`src/rtl/fishing_pkg.sv`:
```
// Shared types and geometry constants for the fishing hook/line controller.
// Positions are in 0.1-pixel units; rows are in whole pixels.
package fishing_pkg;

  localparam int POS_W = 14;
  localparam int ROW_W = 10;

  localparam logic [POS_W-1:0] HOOK_X    = 14'd2790;
  localparam logic [POS_W-1:0] TOP_V     = 14'd620;
  localparam logic [POS_W-1:0] MAX_V     = 14'd4500;
  localparam logic [POS_W-1:0] BOTTOM_V  = 14'd4800;
  localparam logic [POS_W-1:0] DROP_STEP = 14'd20;
  localparam logic [POS_W-1:0] REEL_STEP = 14'd30;
  localparam logic [POS_W-1:0] SINK_STEP = 14'd40;

  localparam logic [ROW_W-1:0] TOP_ROW      = 10'd62;
  localparam logic [ROW_W-1:0] RETRACT_STEP = 10'd3;

  localparam logic signed [7:0] SWAY_AMP = 8'sd30;

  typedef enum logic [2:0] {
    ST_IDLE    = 3'd0,
    ST_DROP    = 3'd1,
    ST_HOLD    = 3'd2,
    ST_REEL    = 3'd3,
    ST_SINK    = 3'd4,
    ST_RETRACT = 3'd5
  } hook_state_t;

endpackage

```
`src/rtl/hook_controller_if.sv`:
```
// Button/game-logic inputs and hook geometry outputs of the hook controller.
// master = game logic side, slave = the controller.
interface hook_controller_if;
  logic                           frame_tick;
  logic                           drop_btn;
  logic                           reel_btn;
  logic                           line_break;
  logic [fishing_pkg::POS_W-1:0]  h_position;
  logic [fishing_pkg::POS_W-1:0]  v_position;
  logic                           cut;
  logic [fishing_pkg::ROW_W-1:0]  cut_v;
  logic                           busy;
  logic                           reel_done;

  modport master (
    output frame_tick, drop_btn, reel_btn, line_break,
    input  h_position, v_position, cut, cut_v, busy, reel_done
  );

  modport slave (
    input  frame_tick, drop_btn, reel_btn, line_break,
    output h_position, v_position, cut, cut_v, busy, reel_done
  );
endinterface

```
`src/rtl/div_by_10.sv`:
```
// Combinational divide-by-10 turning a 0.1-px position into a pixel row.
// Shared with the colour path; results above the row width are truncated.
module div_by_10
  import fishing_pkg::*;
(
  input  logic [POS_W-1:0] dividend,
  output logic [ROW_W-1:0] quotient
);

  assign quotient = ROW_W'(dividend / POS_W'(10));

endmodule

```
`src/rtl/hook_controller.sv`:
```
// Fishing-line cast/reel/break state machine producing hook and line geometry.
// Define HOOK_SWAY_EN to add a triangular horizontal sway in HOLD and SINK.
module hook_controller
  import fishing_pkg::*;
(
  input  logic             clk,
  input  logic             rst_n,
  hook_controller_if.slave hook
);

  hook_state_t      state_reg;
  logic [POS_W-1:0] v_reg;
  logic             cut_reg;
  logic [ROW_W-1:0] cut_v_reg;
  logic             busy_reg;
  logic             reel_done_reg;
  logic [ROW_W-1:0] v_row;

  logic             break_take;
  logic             tick_take;
  logic [POS_W-1:0] drop_sum;
  logic [POS_W-1:0] sink_sum;
  logic             drop_last;
  logic             reel_last;
  logic             sink_last;
  logic             retract_last;

  div_by_10 u_div (
    .dividend (v_reg),
    .quotient (v_row)
  );

  // A break needs no tick and pre-empts any step on the same cycle.
  assign break_take = hook.line_break &&
                      (state_reg == ST_DROP || state_reg == ST_HOLD || state_reg == ST_REEL);
  assign tick_take  = hook.frame_tick && !break_take;

  assign drop_sum     = v_reg + DROP_STEP;
  assign sink_sum     = v_reg + SINK_STEP;
  assign drop_last    = drop_sum >= MAX_V;
  assign reel_last    = v_reg <= TOP_V + REEL_STEP;
  assign sink_last    = sink_sum >= BOTTOM_V;
  assign retract_last = cut_v_reg <= TOP_ROW + RETRACT_STEP;

  always_ff @(posedge clk or negedge rst_n) begin
    if (!rst_n) begin
      state_reg     <= ST_IDLE;
      v_reg         <= TOP_V;
      cut_reg       <= 1'b0;
      cut_v_reg     <= TOP_ROW;
      busy_reg      <= 1'b0;
      reel_done_reg <= 1'b0;
    end else begin
      reel_done_reg <= 1'b0;
      if (break_take) begin
        cut_reg   <= 1'b1;
        cut_v_reg <= v_row;
        state_reg <= ST_SINK;
      end else if (tick_take) begin
        case (state_reg)
          ST_IDLE: begin
            if (hook.drop_btn) begin
              state_reg <= ST_DROP;
              busy_reg  <= 1'b1;
            end
          end
          ST_DROP: begin
            if (hook.reel_btn) begin
              state_reg <= ST_REEL;
            end else if (drop_last) begin
              v_reg     <= MAX_V;
              state_reg <= ST_HOLD;
            end else begin
              v_reg <= drop_sum;
            end
          end
          ST_HOLD: begin
            if (hook.reel_btn) state_reg <= ST_REEL;
          end
          ST_REEL: begin
            if (reel_last) begin
              v_reg         <= TOP_V;
              state_reg     <= ST_IDLE;
              busy_reg      <= 1'b0;
              reel_done_reg <= 1'b1;
            end else begin
              v_reg <= v_reg - REEL_STEP;
            end
          end
          ST_SINK: begin
            if (sink_last) begin
              v_reg     <= BOTTOM_V;
              state_reg <= ST_RETRACT;
            end else begin
              v_reg <= sink_sum;
            end
          end
          ST_RETRACT: begin
            // The line end rests one tick at the top row before the hook respawns.
            if (cut_v_reg == TOP_ROW) begin
              state_reg <= ST_IDLE;
              busy_reg  <= 1'b0;
              cut_reg   <= 1'b0;
              v_reg     <= TOP_V;
              cut_v_reg <= TOP_ROW;
            end else if (retract_last) begin
              cut_v_reg <= TOP_ROW;
            end else begin
              cut_v_reg <= cut_v_reg - RETRACT_STEP;
            end
          end
          default: begin
            state_reg <= ST_IDLE;
            busy_reg  <= 1'b0;
          end
        endcase
      end
    end
  end

`ifdef HOOK_SWAY_EN
  logic signed [7:0] sway_reg;
  logic signed [7:0] sway_next;
  logic              sway_up_reg;
  logic              sway_up_next;
  logic              sway_run;
  logic [POS_W-1:0]  h_reg;

  // Sway only advances on ticks that leave the hook in HOLD or SINK.
  assign sway_run = tick_take &&
                    ((state_reg == ST_HOLD && !hook.reel_btn) ||
                     (state_reg == ST_SINK && !sink_last));

  always_comb begin
    sway_next    = sway_reg;
    sway_up_next = sway_up_reg;
    if (sway_run) begin
      if (sway_up_reg) begin
        if (sway_reg == SWAY_AMP) sway_up_next = 1'b0;
        else                      sway_next    = sway_reg + 8'sd1;
      end else begin
        if (sway_reg == -SWAY_AMP) sway_up_next = 1'b1;
        else                       sway_next    = sway_reg - 8'sd1;
      end
    end else if (tick_take) begin
      sway_next    = 8'sd0;
      sway_up_next = 1'b1;
    end
  end

  always_ff @(posedge clk or negedge rst_n) begin
    if (!rst_n) begin
      sway_reg    <= 8'sd0;
      sway_up_reg <= 1'b1;
      h_reg       <= HOOK_X;
    end else begin
      sway_reg    <= sway_next;
      sway_up_reg <= sway_up_next;
      h_reg       <= HOOK_X + {{(POS_W-8){sway_next[7]}}, sway_next};
    end
  end

  assign hook.h_position = h_reg;
`else
  assign hook.h_position = HOOK_X;
`endif

  assign hook.v_position = v_reg;
  assign hook.cut        = cut_reg;
  assign hook.cut_v      = cut_v_reg;
  assign hook.busy       = busy_reg;
  assign hook.reel_done  = reel_done_reg;

endmodule
```
`src/flat_wrapper.sv`:
```
// flat-port wrapper written by rule: the top's interface ports become plain ports
module hook_controller_flat import fishing_pkg::*;
  (clk, rst_n, hook_frame_tick, hook_drop_btn, hook_reel_btn, hook_line_break, hook_h_position, hook_v_position, hook_cut, hook_cut_v, hook_busy, hook_reel_done);
  hook_controller_if hook_i ();
  input  logic clk;
  input  logic rst_n;
  input wire logic [$bits(hook_i.frame_tick)-1:0] hook_frame_tick;
  input wire logic [$bits(hook_i.drop_btn)-1:0] hook_drop_btn;
  input wire logic [$bits(hook_i.reel_btn)-1:0] hook_reel_btn;
  input wire logic [$bits(hook_i.line_break)-1:0] hook_line_break;
  output wire logic [$bits(hook_i.h_position)-1:0] hook_h_position;
  output wire logic [$bits(hook_i.v_position)-1:0] hook_v_position;
  output wire logic [$bits(hook_i.cut)-1:0] hook_cut;
  output wire logic [$bits(hook_i.cut_v)-1:0] hook_cut_v;
  output wire logic [$bits(hook_i.busy)-1:0] hook_busy;
  output wire logic [$bits(hook_i.reel_done)-1:0] hook_reel_done;
  assign hook_i.frame_tick = hook_frame_tick;
  assign hook_i.drop_btn = hook_drop_btn;
  assign hook_i.reel_btn = hook_reel_btn;
  assign hook_i.line_break = hook_line_break;
  assign hook_h_position = hook_i.h_position;
  assign hook_v_position = hook_i.v_position;
  assign hook_cut = hook_i.cut;
  assign hook_cut_v = hook_i.cut_v;
  assign hook_busy = hook_i.busy;
  assign hook_reel_done = hook_i.reel_done;
  hook_controller u_core (.clk(clk), .rst_n(rst_n), .hook(hook_i));
endmodule
```
`config.mk`:
```
export PLATFORM = ihp-sg13g2
export DESIGN_NAME = hook_controller_flat
export DESIGN_NICKNAME = d
export VERILOG_FILES = /design/src/rtl/fishing_pkg.sv /design/src/rtl/hook_controller_if.sv /design/src/rtl/div_by_10.sv /design/src/rtl/hook_controller.sv /design/src/flat_wrapper.sv
export SDC_FILE = /design/constraint.sdc
export NUM_CORES = 1
export LEC_CHECK = 0
export BUFFER_PORTS_ARGS = -buffer_cell sg13g2_buf_1
export CORE_MARGIN = 17
export CORE_UTILIZATION = 30
export CTS_BUF_LIST = sg13g2_buf_4 sg13g2_buf_8 sg13g2_buf_16
export DETAILED_ROUTE_END_ITERATION = 6
export PLACE_DENSITY_LB_ADDON = 0.15
export SYNTH_ARGS = -nofsm -noshare
export SYNTH_HDL_FRONTEND = slang
export SYNTH_SLANG_ARGS = --single-unit
```
`constraint.sdc`:
```
create_clock -name clk -period 1.85 [get_ports clk]
set_input_delay 0 -clock clk [delete_from_list [all_inputs] [get_ports clk]]
set_output_delay 0 -clock clk [all_outputs]
set_load 0.01 [all_outputs]
```
; After elaboration in Yosys (flattened, before gate mapping)
; Cells that the tools add are included.
[classes]
n_addsub = 4
multipliers = 0
div_mod_pow = 1
order_cmp = 4
eq_ne = 16
shift = 0
muxes = 32
bitwise = 2
reduce_logical = 16
[op_table]
columns = operator, n
row1 = 14-bit 2-to-1 mux, 5
row2 = 14-bit one-hot mux with 4 select lines, 1
row3 = 10-bit 2-to-1 mux, 5
row4 = 14-bit by 13-bit greater-or-equal comparator with 1-bit output (second input constant), 2
row5 = 3-bit 2-to-1 mux, 9
row6 = 3-bit one-hot mux with 6 select lines, 1
row7 = 14-bit by 5-bit adder with 14-bit output (second input constant), 1
row8 = 14-bit by 6-bit adder with 14-bit output (second input constant), 1
row9 = 14-bit by 4-bit divider with 14-bit output (second input constant), 1
row10 = 14-bit by 10-bit less-or-equal comparator with 1-bit output (second input constant), 1
row11 = 14-bit by 5-bit subtractor with 14-bit output (second input constant), 1
row12 = 10-bit by 6-bit equality test with 1-bit output (second input constant), 1
row13 = 10-bit by 7-bit less-or-equal comparator with 1-bit output (second input constant), 1
row14 = 1-bit 2-to-1 mux, 10
row15 = 10-bit by 2-bit subtractor with 10-bit output (second input constant), 1
row16 = 3-bit by 1-bit != test with 1-bit output (second input constant), 3
row17 = 7-bit AND reduction, 1
row18 = 3-bit by 2-bit equality test with 1-bit output (second input constant), 2
row19 = 3-bit equality test (second input constant), 2
row20 = 3-bit by 2-bit != test with 1-bit output (second input constant), 2
row21 = 6-bit AND reduction, 1
row22 = 2-bit nonzero test, 3
row23 = 5-bit AND reduction, 1
row24 = 2-bit by 1-bit != test with 1-bit output (second input constant), 2
row25 = other kinds (13), 17
[word_totals]
regBits = 30
latchBits = 0
ramBits = 0
mem_bits_ro = 0
input_bits = 6
output_inout_bits = 41
word_cells = 81
mem_count = 0

; Logic depth before layout (Yosys ltp)
; Gate-level depths: netlist of the first run.
[logic_depth]
ltp_word = 8
mapped_depth = 17
depth_no_buf = 12

; By module
; A second synthesis of the first run with hierarchy kept.
[unflattened]
cells_unflattened = 591
hier_area_um2 = 6830.3
[modules_own_cells]
columns = mod, n_inst, cells_each, area_each_um2, seq_area_each_um2
row1 = hook_controller, 1, 369, 4580.9, 1420.7
row2 = div_by_10, 1, 222, 2249.4, 0.0

; Worst setup path after synthesis of the first run
; Ideal clock, no wire load.
[synth_path]
kind = flip-flop to flip-flop
from = reg u_core.v_reg[11], in the netlist u_core.hook.v_position[11]
to = reg u_core.cut_v_reg[0], in the netlist u_core.hook.cut_v[0]
setup_time_ns = 0.125
arrival_ns = 1.879
required_ns = 1.725
setup_slack_ns = -0.154
path_stages_with_launch = 17
path_buffers = 4
period_less_slack_ns = 2.004
cell_sequence = dfrbpq_1 buf_16 nand2b_2 buf_8 nor4_1 nor3_1 and4_1 buf_8 mux2_1 a221oi_1 and2_1 buf_2 o21ai_1 a221oi_1 a221oi_1 nand2b_1 o21ai_1
[synth_via]
elab_chain_len = 2
[synth_lines]
columns = item, line_no
row1 = "start, declared", hook_controller.sv:12  ; logic [POS_W-1:0] v_reg;
row2 = "start signal, assigned", hook_controller.sv:74  ; v_reg <= drop_sum;
row3 = "start signal, assigned", hook_controller.sv:87  ; v_reg <= v_reg - REEL_STEP;
row4 = "start signal, assigned", hook_controller.sv:95  ; v_reg <= sink_sum;
row5 = 14-bit by 4-bit divider with 14-bit output, div_by_10.sv:10  ; assign quotient = ROW_W'(dividend / POS_W'(10));
row6 = 10-bit 2-to-1 mux, hook_controller.sv:55  ; if (break_take) begin
row7 = "end signal, assigned", hook_controller.sv:57  ; cut_v_reg <= v_row;
row8 = "end signal, assigned", hook_controller.sv:109  ; cut_v_reg <= cut_v_reg - RETRACT_STEP;
row9 = "end, declared", hook_controller.sv:14  ; logic [ROW_W-1:0] cut_v_reg;
; Every way passes these cells.
; A chain may end at the register's enable or synchronous reset.

; Worst setup path after layout of the first run
; Ends and elaborated chain as after synthesis.

==> results.json, run 1 <==
{
  "yosysWarnings": 1,
  "reg2reg_from": "u_core.hook.v_position[11]",
  "path_cells": "nand2b_2 -> buf_1 -> nor2_1 -> o21ai_1 -> and4_2 -> buf_1 -> mux2_1 -> a221oi_1 -> buf_1 -> nand2_1 -> nor2_1 -> a22oi_1 -> a221oi_1 -> nand2b_1 -> o21ai_1",
  "wl_per_cell_um": 23.83,
  "syn2layout_area_growth_pct": 24.15,
  "rsz0062_at_grt": "yes",
  "cp_top_family": "simple AND/OR/NAND/NOR gates",
  "drv_cap": 0,
  "post_drt_via_cell_ratio": 5.999,
  "start_util_pct": 30.51,
  "die_y_um": 183.4,
  "synth_xor_area_share_pct": 2.169,
  "synth.mux.area_fraction_pct": 2.711,
  "drv_fanout": 0,
  "netlist.area_leader.share_pct": 21.23,
  "fin_cells": 769,
  "cts_root_buf": "buf_8",
  "fin_ws_ns": -0.3898,
  "vias": 4613,
  "outcome": "finished, violations left",
  "cpMaxStageDelayCell": "and4_2",
  "cts_buffers": 9,
  "num_tap_cells": 0,
  "cts.hold.buffers_added": 0,
  "dp.cells": 723,
  "hold_path.class": "in2reg",
  "fin_skew_ns": 0.005590,
  "routabilityCongestion": 0.4803,
  "setup_viol": 4,
  "timing.critical_path.to": "u_core.hook.cut_v[0]",
  "slew_headroom_pct": 85.05,
  "hold_violations": 0,
  "cts_sinks": 29,
  "htreeDepth": 3,
  "max_stage_delay_ns": 0.27,
  "path_clk_slew_ns": 0.03,
  "cp.required_ns": 1.89,
  "violations": "negative setup slack",
  "crit_top_cell": "buf_1",
  "path_buf_inv": 3,
  "cts_tree": "done",
  "ys_types": 39,
  "core_area_um2": 21940,
  "first_pass_iters": 5,
  "rows": 39,
  "syn_inst": 574,
  "cts_buffer_depth": 2,
  "synth_area_leaders": "dfrbpq_1 (21%), o21ai_1 (9.8%), a21oi_1 (7.6%)",
  "nets": 770,
  "wl_um": 18330,
  "insertion_delay_ns": 0.17,
  "metal4_length_um": 452,
  "drc": 0,
  "hold_depth": 3,
  "worst-path-stages": 15,
  "io_pins": 47,
  "arrival_ns": 2.28,
  "critical_path.endpoint_type": "register",
  "synth_compound_area_share_pct": 27.83,
  "largest_reg_flops": 13,
  "finalMaxSlewViolations": 0,
  "grt_max_degree": 9,
  "first_iter_violations": 340,
  "critPathKind": "reg2reg",
  "synthSimpleGateAreaFrac_pct": 32.53,
  "reg2regPathDepth": 15,
  "drive_above_1_share_pct": 10.79,
  "die-area_um2": 33620,
  "synthesis.area_um2": 6693,
  "reg2reg_slack_ns": -0.39,
  "ys_seq_area_share_pct": 21.23,
  "dp_hpwl_um": 14630,
  "antenna_found_initial": 0,
  "crit_path_start_kind": "register",
  "finalCriticalPeriod_ns": 2.240,
  "syn_avg_cell_area_um2": 11.66,
  "grt_pass1_vias": 4661,
  "min_period_over_period_pct": 121.1,
  "synth-seq-cells": 29,
  "synth_top_area_cell": "dfrbpq_1",
  "critPathLaunch": "u_core.hook.v_position[11]",
  "wirelength_metal2_um": 9586,
  "die_w_um": 183.4,
  "antenna_left": 0,
  "synth_comb_area_leader": "simple AND/OR/NAND/NOR gates",
  "path_max_fanout": 7,
  "tightest_slew_ns": 0.3748,
  "overflow": 0,
  "io_buffers": 31,
  "grt_pass1_wl_um": 29200,
  "metal3_length_um": 8288,
  "regToRegEndpoint": "u_core.hook.cut_v[0]",
  "antennaDiodeCount": 0,
  "fmax_mhz": 446.5,
  "track_usage_pct": 7.376
}
## repair_timing
action	CTS	global route
pin swaps	17	25
gates resized for setup	15	22
setup endpoints to repair	7	19
setup buffers	11	22
## final cells by class
class	instances	area, um^2
clock buffer	9	212.3
multi-input combinational	450	4445
timing repair buffer	228	1900
fill	1533	13630
inverter	31	176.0
tie	15	108.9
clock inverter	7	38.10
sequential	29	1430
## layout by cell type, fill, tap and decap left out, types with 5 or more instances in the layout
cell and count:
buf_2 22, tiehi 7, nand3_1 18, nor2_2 8
or2_1 8, a22oi_1 24, tielo 8, a21oi_1 54
xnor2_1 8, dfrbpq_2 5, buf_8 16, nor2b_1 10
nor3_1 21, nand2b_1 23, nor2b_2 5, a221oi_1 17
and2_1 17, nand2_1 44, nor2_1 52, mux2_1 10
inv_1 36, dfrbpq_1 24, a21o_1 12, buf_1 195
nand4_1 7, o21ai_1 72
## layer usage
layer   vias up  track usage [%]  part of all wire, %
Metal5        -                0                    0
Metal4        0          0.09356                  2.5
Metal3      108            11.83                   45
Metal2     2119            18.31                   52
Metal1     2386                -                    -
## logic make-up after synthesis
| family | after synthesis |
|---|---|
| compound gates | 184 |
| other cells | 2 |
| buf+inv | 93 |
| xor+xnor | 10 |
| mux | 10 |
| flops | 29 |
| simple gates | 246 |
## worst min-delay path by stage
stage	slack, ns	startpoint	end
global route	0.07	hook_frame_tick	u_core.hook.reel_done
CTS	0.05	hook_frame_tick	u_core.hook.reel_done
global placement	0.23	hook_frame_tick	u_core.hook.reel_done
floorplan	0.09	hook_frame_tick	u_core.hook.reel_done
finish	0.06	hook_frame_tick	u_core.hook.reel_done
detailed placement	0.24	u_core.hook.reel_done	hook_reel_done
## stage by stage
stage               setup TNS (ns)  cell area, um^2  utilization, %  worst slack, ns  hold slack (ns)
finish                      -1.159             8310           37.88          -0.3898          0.06098
CTS                        -0.8578             8040           36.65          -0.3310          0.04967
detailed placement          -1.279             7630           34.78          -0.3845           0.2382
floorplan                  -0.1491             6791               -         -0.09693          0.09028
global route                -1.873             8310           37.88          -0.5436          0.07365
global placement            -1.232             7630           34.78          -0.3778           0.2303
## synthesized netlist by cell type
library cell / instances
nor2b_1: 13
nand2b_2: 4
a21oi_1: 56
and3_2: 2
nor2_1: 57
xor2_1: 2
mux2_1: 10
nand3b_1: 2
nor4_1: 4
a21o_1: 13
dfrbpq_1: 29
a21oi_2: 2
nand2_1: 46
inv_2: 1
nor4_2: 1
buf_4: 3
tiehi: 1
nor2_2: 3
o21ai_1: 72
tielo: 1
buf_8: 9
xnor2_1: 8
nand2b_1: 23
buf_16: 2
buf_2: 11
nor2b_2: 2
or3_1: 4
nand4_1: 7
a221oi_1: 17
and2_1: 20
nor3_1: 24
and4_1: 4
or2_1: 8
inv_1: 29
buf_1: 37
inv_4: 1
a22oi_1: 24
nand3_1: 18
and3_1: 4
## worst min-delay path, cell delays in order
cell and delay, ns:
buf_1 0.10, inv_1 0.05, nor4_1 0.04
Power of run 1 is not shown: default switching activity piles up to over one toggle a cycle in this logic, so the estimate is an artifact.
==> run 2, diff against run 1 <==
- CELL_PAD_IN_SITES_DETAIL_PLACEMENT: not set -> 1
- CELL_PAD_IN_SITES_GLOBAL_PLACEMENT: not set -> 1
- PLACE_DENSITY: not set -> 0.6
- PLACE_DENSITY_LB_ADDON: 0.15 -> not set
- SYNTH_HIERARCHICAL: not set -> 1
==> run 2 against run 1 <==
Net effect:
- the run still ends with negative setup slack unresolved
- maximum frequency decreased by 13%
- cell area is 3.1% higher
- sequential share of layout area decreased by 0.52 points
- area after synthesis rose by 2.1%
- non-clock buffer count increased by 3
- largest cell class unchanged
==> results.json, run 2 <==
{
  "outcome": "finished, violations left",
  "violations": "negative setup slack",
  "routabilityCongestion": 0.4930,
  "die_w_um": 184.9,
  "syn_inst": 591,
  "netlist.area_leader.share_pct": 20.80,
  "pwr_density_cell_nw_per_um2": 710.5,
  "synthSimpleGateAreaFrac_pct": 34.88,
  "cts_buffer_depth": 2,
  "finalMaxSlewViolations": 0,
  "placed_cell_area_um2": 7929,
  "layout_commonest_cell": "buf_1",
  "rsz0062_at_grt": "yes",
  "post-synth-top-count-cell": "o21ai_1",
  "fmax_mhz": 390.4,
  "multi_input_area_um2": 4678,
  "ys_seq_area_share_pct": 20.80,
  "drive_above_1_share_pct": 10.61,
  "synth_area_leaders": "dfrbpq_1 (21%), o21ai_1 (11%), a221oi_1 (6.6%)",
  "path_max_fanout": 8,
  "synth-seq-cells": 29,
  "grt_pass1_vias": 5058,
  "antenna_left": 0,
  "synthFlopType": "dfrbpq_1",
  "overflow": 0,
  "core_area_um2": 22150,
  "yosysWarnings": 5,
  "crit_path_start_kind": "register",
  "hold_path.class": "in2reg",
  "syn2layout_area_growth_pct": 25.42,
  "metal4_length_um": 828,
  "seqCellArea_um2": 1430,
  "grt_pass1_wl_um": 32950,
  "crit_top_cell": "buf_1",
  "drc": 0,
  "irDropWorstVdd_uv": 14380,
  "ys_types": 41,
  "synth_common_cells": "o21ai_1 (81), nor2_1 (48), nand2_1 (47)",
  "highest_layer": "Metal4",
  "setup_viol": 6,
  "min_period_over_period_pct": 138.5,
  "tightest_slew_ns": 0.3640,
  "cp.required_ns": 1.89,
  "htreeDepth": 3,
  "metal3_length_um": 8570,
  "track_usage_pct": 8.143,
  "layout_common_cells": "buf_1 (196), o21ai_1 (81), nand2_1 (46), nor2_1 (46), inv_1 (43)",
  "cts_buffers": 9,
  "cts_sinks": 29,
  "syn_avg_cell_area_um2": 11.56,
  "critical_path.endpoint_type": "register",
  "hold_violations": 0,
  "final_area_um2": 8568,
  "die-area_um2": 34190,
  "vias": 5085,
  "fin_ws_ns": -0.7118,
  "dp_hpwl_um": 16680,
  "post_drt_via_cell_ratio": 6.348,
  "fin_skew_ns": 0.005620,
  "cts_root_buf": "buf_8",
  "nets": 803,
  "wl_per_cell_um": 26.57,
  "drv_fanout": 0,
  "cts_tree": "done",
  "finalCriticalPeriod_ns": 2.562,
  "synth_xor_area_share_pct": 1.700,
  "wirelength_metal2_um": 11880,
  "first_iter_violations": 267,
  "largest_reg_flops": 13,
  "synth_comb_area_leader": "simple AND/OR/NAND/NOR gates",
  "power_leakage_nw": 790.7,
  "arrival_ns": 2.61,
  "insertion_delay_ns": 0.17,
  "total_power_mw": 6.088,
  "synth_compound_area_share_pct": 29.74,
  "slew_headroom_pct": 85.48,
  "synth_top_area_cell": "dfrbpq_1",
  "antenna_found_initial": 0,
  "fillCellCount": 1788,
  "rows": 39,
  "antennaDiodeCount": 0,
  "final_core_util_pct": 38.68,
  "num_tap_cells": 0,
  "synthesis.area_um2": 6831,
  "wl_um": 21280,
  "synth.mux.area_fraction_pct": 1.594,
  "max_stage_delay_ns": 0.20,
  "io_buffers": 31,
  "post-place-ws_ns": -0.5419,
  "io_pins": 47,
  "path_clk_slew_ns": 0.03,
  "cpMaxStageDelayCell": "dfrbpq_2",
  "drv_cap": 0,
  "die_y_um": 184.9,
  "critPathKind": "reg2reg",
  "setup_tns_ns": -2.599,
  "grt_max_degree": 9,
  "start_util_pct": 30.84,
  "first_pass_iters": 5
}
[run 2: cell types whose count changed in the layout (fill, tap and decap cells not counted), sizes merged, moves of 4 or more]
cell	before	now
nor2	60	55
and2	20	16
a21oi	58	44
nand3	18	25
nor4	5	11
o21ai	72	81
mux2	10	6
inv	38	46
nor2b	15	31
a221oi	17	31
[run 2: critical path, delay by kind of cell (launching register included)]
kind / cells / cell delay [ns]
DFF: 1 / 0.20
and+or+nand+nor: 3 / 0.21
buffers and inverters: 23 / 1.62
AOI/OAI and AO/OA: 3 / 0.40
[run 2: path summary, 6_finish.rpt]
kind | startpoint | endpoint | slack [ns] | cells past startpoint
max reg2reg | u_core/hook.v_position[9] | u_core/hook.cut_v[7] | -0.71 | 29
min | hook_frame_tick | u_core/hook.reel_done | 0.11 | 3
min reg2reg | u_core/hook.cut | u_core/hook.cut | 0.30 | 2
max in group asynchronous | rst_n | u_core/hook.cut_v[7] | 1.32 | 2
max | u_core/hook.v_position[9] | u_core/hook.cut_v[7] | -0.71 | 29
min in group asynchronous | rst_n | u_core/hook.v_position[6] | 0.22 | 1
[run 2: layout make-up]
type | instances | area share [%]
flip-flops and latches | 29 | 16.69
inverters | 40 | 2.690
repair buffers | 231 | 21.90
tie cells | 15 | 1.271
clock buffers | 9 | 2.478
clock inverters | 6 | 0.3812
multi-input cells | 471 | 54.60
[run 2: repair_timing]
action / CTS / global route
pin swaps: 12 / 19
setup buffers: 14 / 29
setup endpoints to repair: 6 / 15
hold buffers: 0 / 0
resized for setup: 9 / 12
[run 2: metal layers]
layer   global-route usage (%)  up-vias
Metal3                   11.77      129
Metal4                  0.1702        0
Metal1                       -     2527
Metal2                   21.75     2429
Metal5                       0        -
[run 2: report_power, final]
part,total (mW),switching [mW],internal (mW)
clock,0.582,0.215,0.366
sequential,1.32,0.170,1.15
combinational,4.18,2.44,1.74
total,6.09,2.82,3.26
[run 2: per-stage QoR]
step,hold WS (ns),instances
after global routing,0.1126,801
after global placement,0.2356,746
after CTS,0.1010,775
after floorplan,0.09701,604
final,0.1095,801
after detailed placement,0.2350,746
[run 2: cell families (layout without fill, tap and decap cells)]
group / count (synthesis) / count (layout)
AND/OR/NAND/NOR: 263 / 263
AO/OA/AOI/OAI: 194 / 194
buffers and inverters: 89 / 286
flip-flops: 29 / 29
XOR/XNOR: 8 / 8
multiplexers: 6 / 6
other: 2 / 15
Power figures use the tool's default switching activity.
==> run 3, diff against run 2 <==
- SETUP_SLACK_MARGIN: not set -> 0.2
==> run 3 against run 2 <==
Net effect:
- the flow still finishes with violations (negative setup slack)
- die area unchanged
- critical endpoint unchanged
- worst hold slack better by 0.0017 ns
- first-iteration DRC count rose by 46%
- setup slack better by 0.079 ns
- maximum frequency is 3.2% higher
- clock skew up 0.0020 ns
==> results.json, run 3 (synthesis results as in run 2) <==
{
  "overflow": 0,
  "post_drt_via_cell_ratio": 6.455,
  "path_max_fanout": 5,
  "share_comb_of_total_power_pct": 69.2,
  "dp.cells": 742,
  "start_util_pct": 30.84,
  "finalMaxSlewViolations": 0,
  "seqCellArea_um2": 1432,
  "reg2reg_from": "u_core/hook.v_position[11]",
  "reg2reg_slack_ns": -0.63,
  "path_clk_slew_ns": 0.03,
  "grt_pass1_wl_um": 35210,
  "critPathKind": "reg2reg",
  "finalCriticalPeriod_ns": 2.483,
  "insertion_delay_ns": 0.17,
  "num_tap_cells": 0,
  "total_power_mw": 6.201,
  "htreeDepth": 3,
  "cpMaxStageDelayCell": "dfrbpq_2",
  "sequentialPowerShare_pct": 21.3,
  "violations": "negative setup slack",
  "power_leakage_nw": 760.2,
  "cts_tree": "done",
  "first_iter_violations": 390,
  "rows": 39,
  "syn2layout_area_growth_pct": 34.05,
  "cts_root_buf": "buf_8",
  "rsz0062_at_grt": "yes",
  "switchingPower_mw": 2.901,
  "first_pass_iters": 5,
  "antenna_left": 0,
  "arrival_ns": 2.53,
  "irDropWorstVdd_uv": 10910,
  "fin_ws_ns": -0.6330,
  "cp_top_family": "buffers and inverters",
  "tightest_slew_ns": 0.3318,
  "reg2regPathDepth": 26,
  "critPathLaunch": "u_core/hook.v_position[11]",
  "critical_path.endpoint_type": "register",
  "largest_reg_flops": 13,
  "final_core_util_pct": 41.35,
  "gr-usage-metal3_pct": 11.92,
  "finalHoldWorstSlack_ns": 0.1112,
  "io_pins": 47,
  "whs_endpoint": "u_core/hook.reel_done",
  "wl_per_cell_um": 27.59,
  "drive_above_1_share_pct": 16.07,
  "fin_cells": 840,
  "die-area_um2": 34190,
  "swShare_pct": 46.78,
  "placed_cell_area_um2": 7918,
  "drc": 0,
  "io_buffers": 31,
  "fin_skew_ns": 0.007620,
  "min_period_over_period_pct": 134.2,
  "die_w_um": 184.9,
  "fmax_mhz": 402.7,
  "grt_pass1_vias": 5253,
  "die_y_um": 184.9,
  "grt_max_degree": 9,
  "setup_viol": 6,
  "dp_hpwl_um": 16700,
  "hold_violations": 0,
  "crit_path_start_kind": "register",
  "cp.required_ns": 1.90,
  "final_area_um2": 9157,
  "hold_depth": 3,
  "crit_top_cell": "buf_2",
  "cts_sinks": 29,
  "multi_input_area_um2": 4743,
  "path_buf_inv": 20,
  "fillCellCount": 1766,
  "pwr_density_cell_nw_per_um2": 677.1,
  "antenna_found_initial": 0,
  "intPower_mw": 3.299,
  "globalRoutemetal4Util_pct": 0.8512,
  "regToRegEndpoint": "u_core/hook.cut_v[7]",
  "vias": 5422,
  "max_stage_delay_ns": 0.23,
  "core_area_um2": 22150,
  "hold_path.class": "in2reg",
  "layout_commonest_cell": "buf_1",
  "holdCritStartpoint": "hook_frame_tick",
  "slew_headroom_pct": 86.77,
  "drv_cap": 0,
  "wl_um": 23170,
  "routabilityCongestion": 0.4862,
  "grt.metal2_usage_pct": 23.40,
  "track_usage_pct": 8.696,
  "nets": 841,
  "outcome": "finished, violations left",
  "drv_fanout": 0,
  "antennaDiodeCount": 0,
  "cts_buffers": 9,
  "grt.busiest_layer": "Metal2",
  "cts.hold.buffers_added": 0,
  "pwr-share-clk_pct": 9.5,
  "cts_buffer_depth": 2,
  "layout_common_cells": "buf_1 (201), o21ai_1 (81), nand2_1 (45), buf_2 (43), nor2_1 (43)"
}
-- run 3: changes by cell type in the layout (fill, tap and decap cells not counted), sizes merged --
cell / change
inv: +1
buf: +38
-- run 3: repair_timing --
action                     4_1_cts  5_1_grt
setup endpoints to repair       17       22
setup buffers                   50       32
pin swaps                       39       19
hold endpoints to repair         0        0
gates resized for setup         31       48
-- run 3: how the worst max path moves through the flow --
stage / to / cells after the start
floorplan: u_core/hook.cut_v[0] / 16
global placement: u_core/hook.cut_v[0] / 16
detailed placement: u_core/hook.cut_v[1] / 19
CTS: u_core/hook.cut_v[0] / 16
global route: u_core/hook.cut_v[7] / 26
finish: u_core/hook.cut_v[7] / 26
-- run 3: through the flow --
stage / TNS (ns) / setup WS [ns]
finish: -2.652 / -0.6330
CTS: -1.858 / -0.4482
global placement: -1.467 / -0.4221
floorplan: -0.7291 / -0.3276
detailed placement: -2.072 / -0.5083
global route: -3.732 / -0.7562
-- run 3: power by group through the flow --
stage	clock network, mW	logic [mW]	registers [mW]
floorplan	0	2.60	1.30
CTS	0.600	4.06	1.32
global placement	0	3.70	1.31
global route	0.627	4.76	1.35
finish	0.590	4.29	1.32
detailed placement	0	3.81	1.33
-- run 3: final cells by class --
type / count / area share [%]
timing repair buffer: 269 / 26.07
inverter: 40 / 2.576
clock buffer: 9 / 2.318
tie: 15 / 1.189
sequential: 29 / 15.63
clock inverter: 7 / 0.4161
multi-input combinational: 471 / 51.79
-- run 3: worst register-to-register path: stages, from the launching register on --
cell,delay (ns)
dfrbpq_2,0.23
nor2b_2,0.17
buf_2,0.12
buf_2,0.08
buf_2,0.07
buf_2,0.07
buf_2,0.08
buf_2,0.08
buf_2,0.07
buf_1,0.07
buf_1,0.08
buf_1,0.07
buf_2,0.08
buf_1,0.06
buf_1,0.06
buf_2,0.08
buf_8,0.07
buf_8,0.07
buf_8,0.07
buf_8,0.06
buf_1,0.06
buf_2,0.07
nand2b_1,0.06
a221oi_1,0.16
o21ai_1,0.13
a22oi_1,0.10
nand2_1,0.06
-- run 3: layer usage --
| metal | vias up | wire length [um] |
|---|---|---|
| Metal4 | 0 | 1679 |
| Metal3 | 233 | 8999 |
| Metal1 | 2602 | - |
| Metal2 | 2587 | 12490 |
| Metal5 | - | 0 |
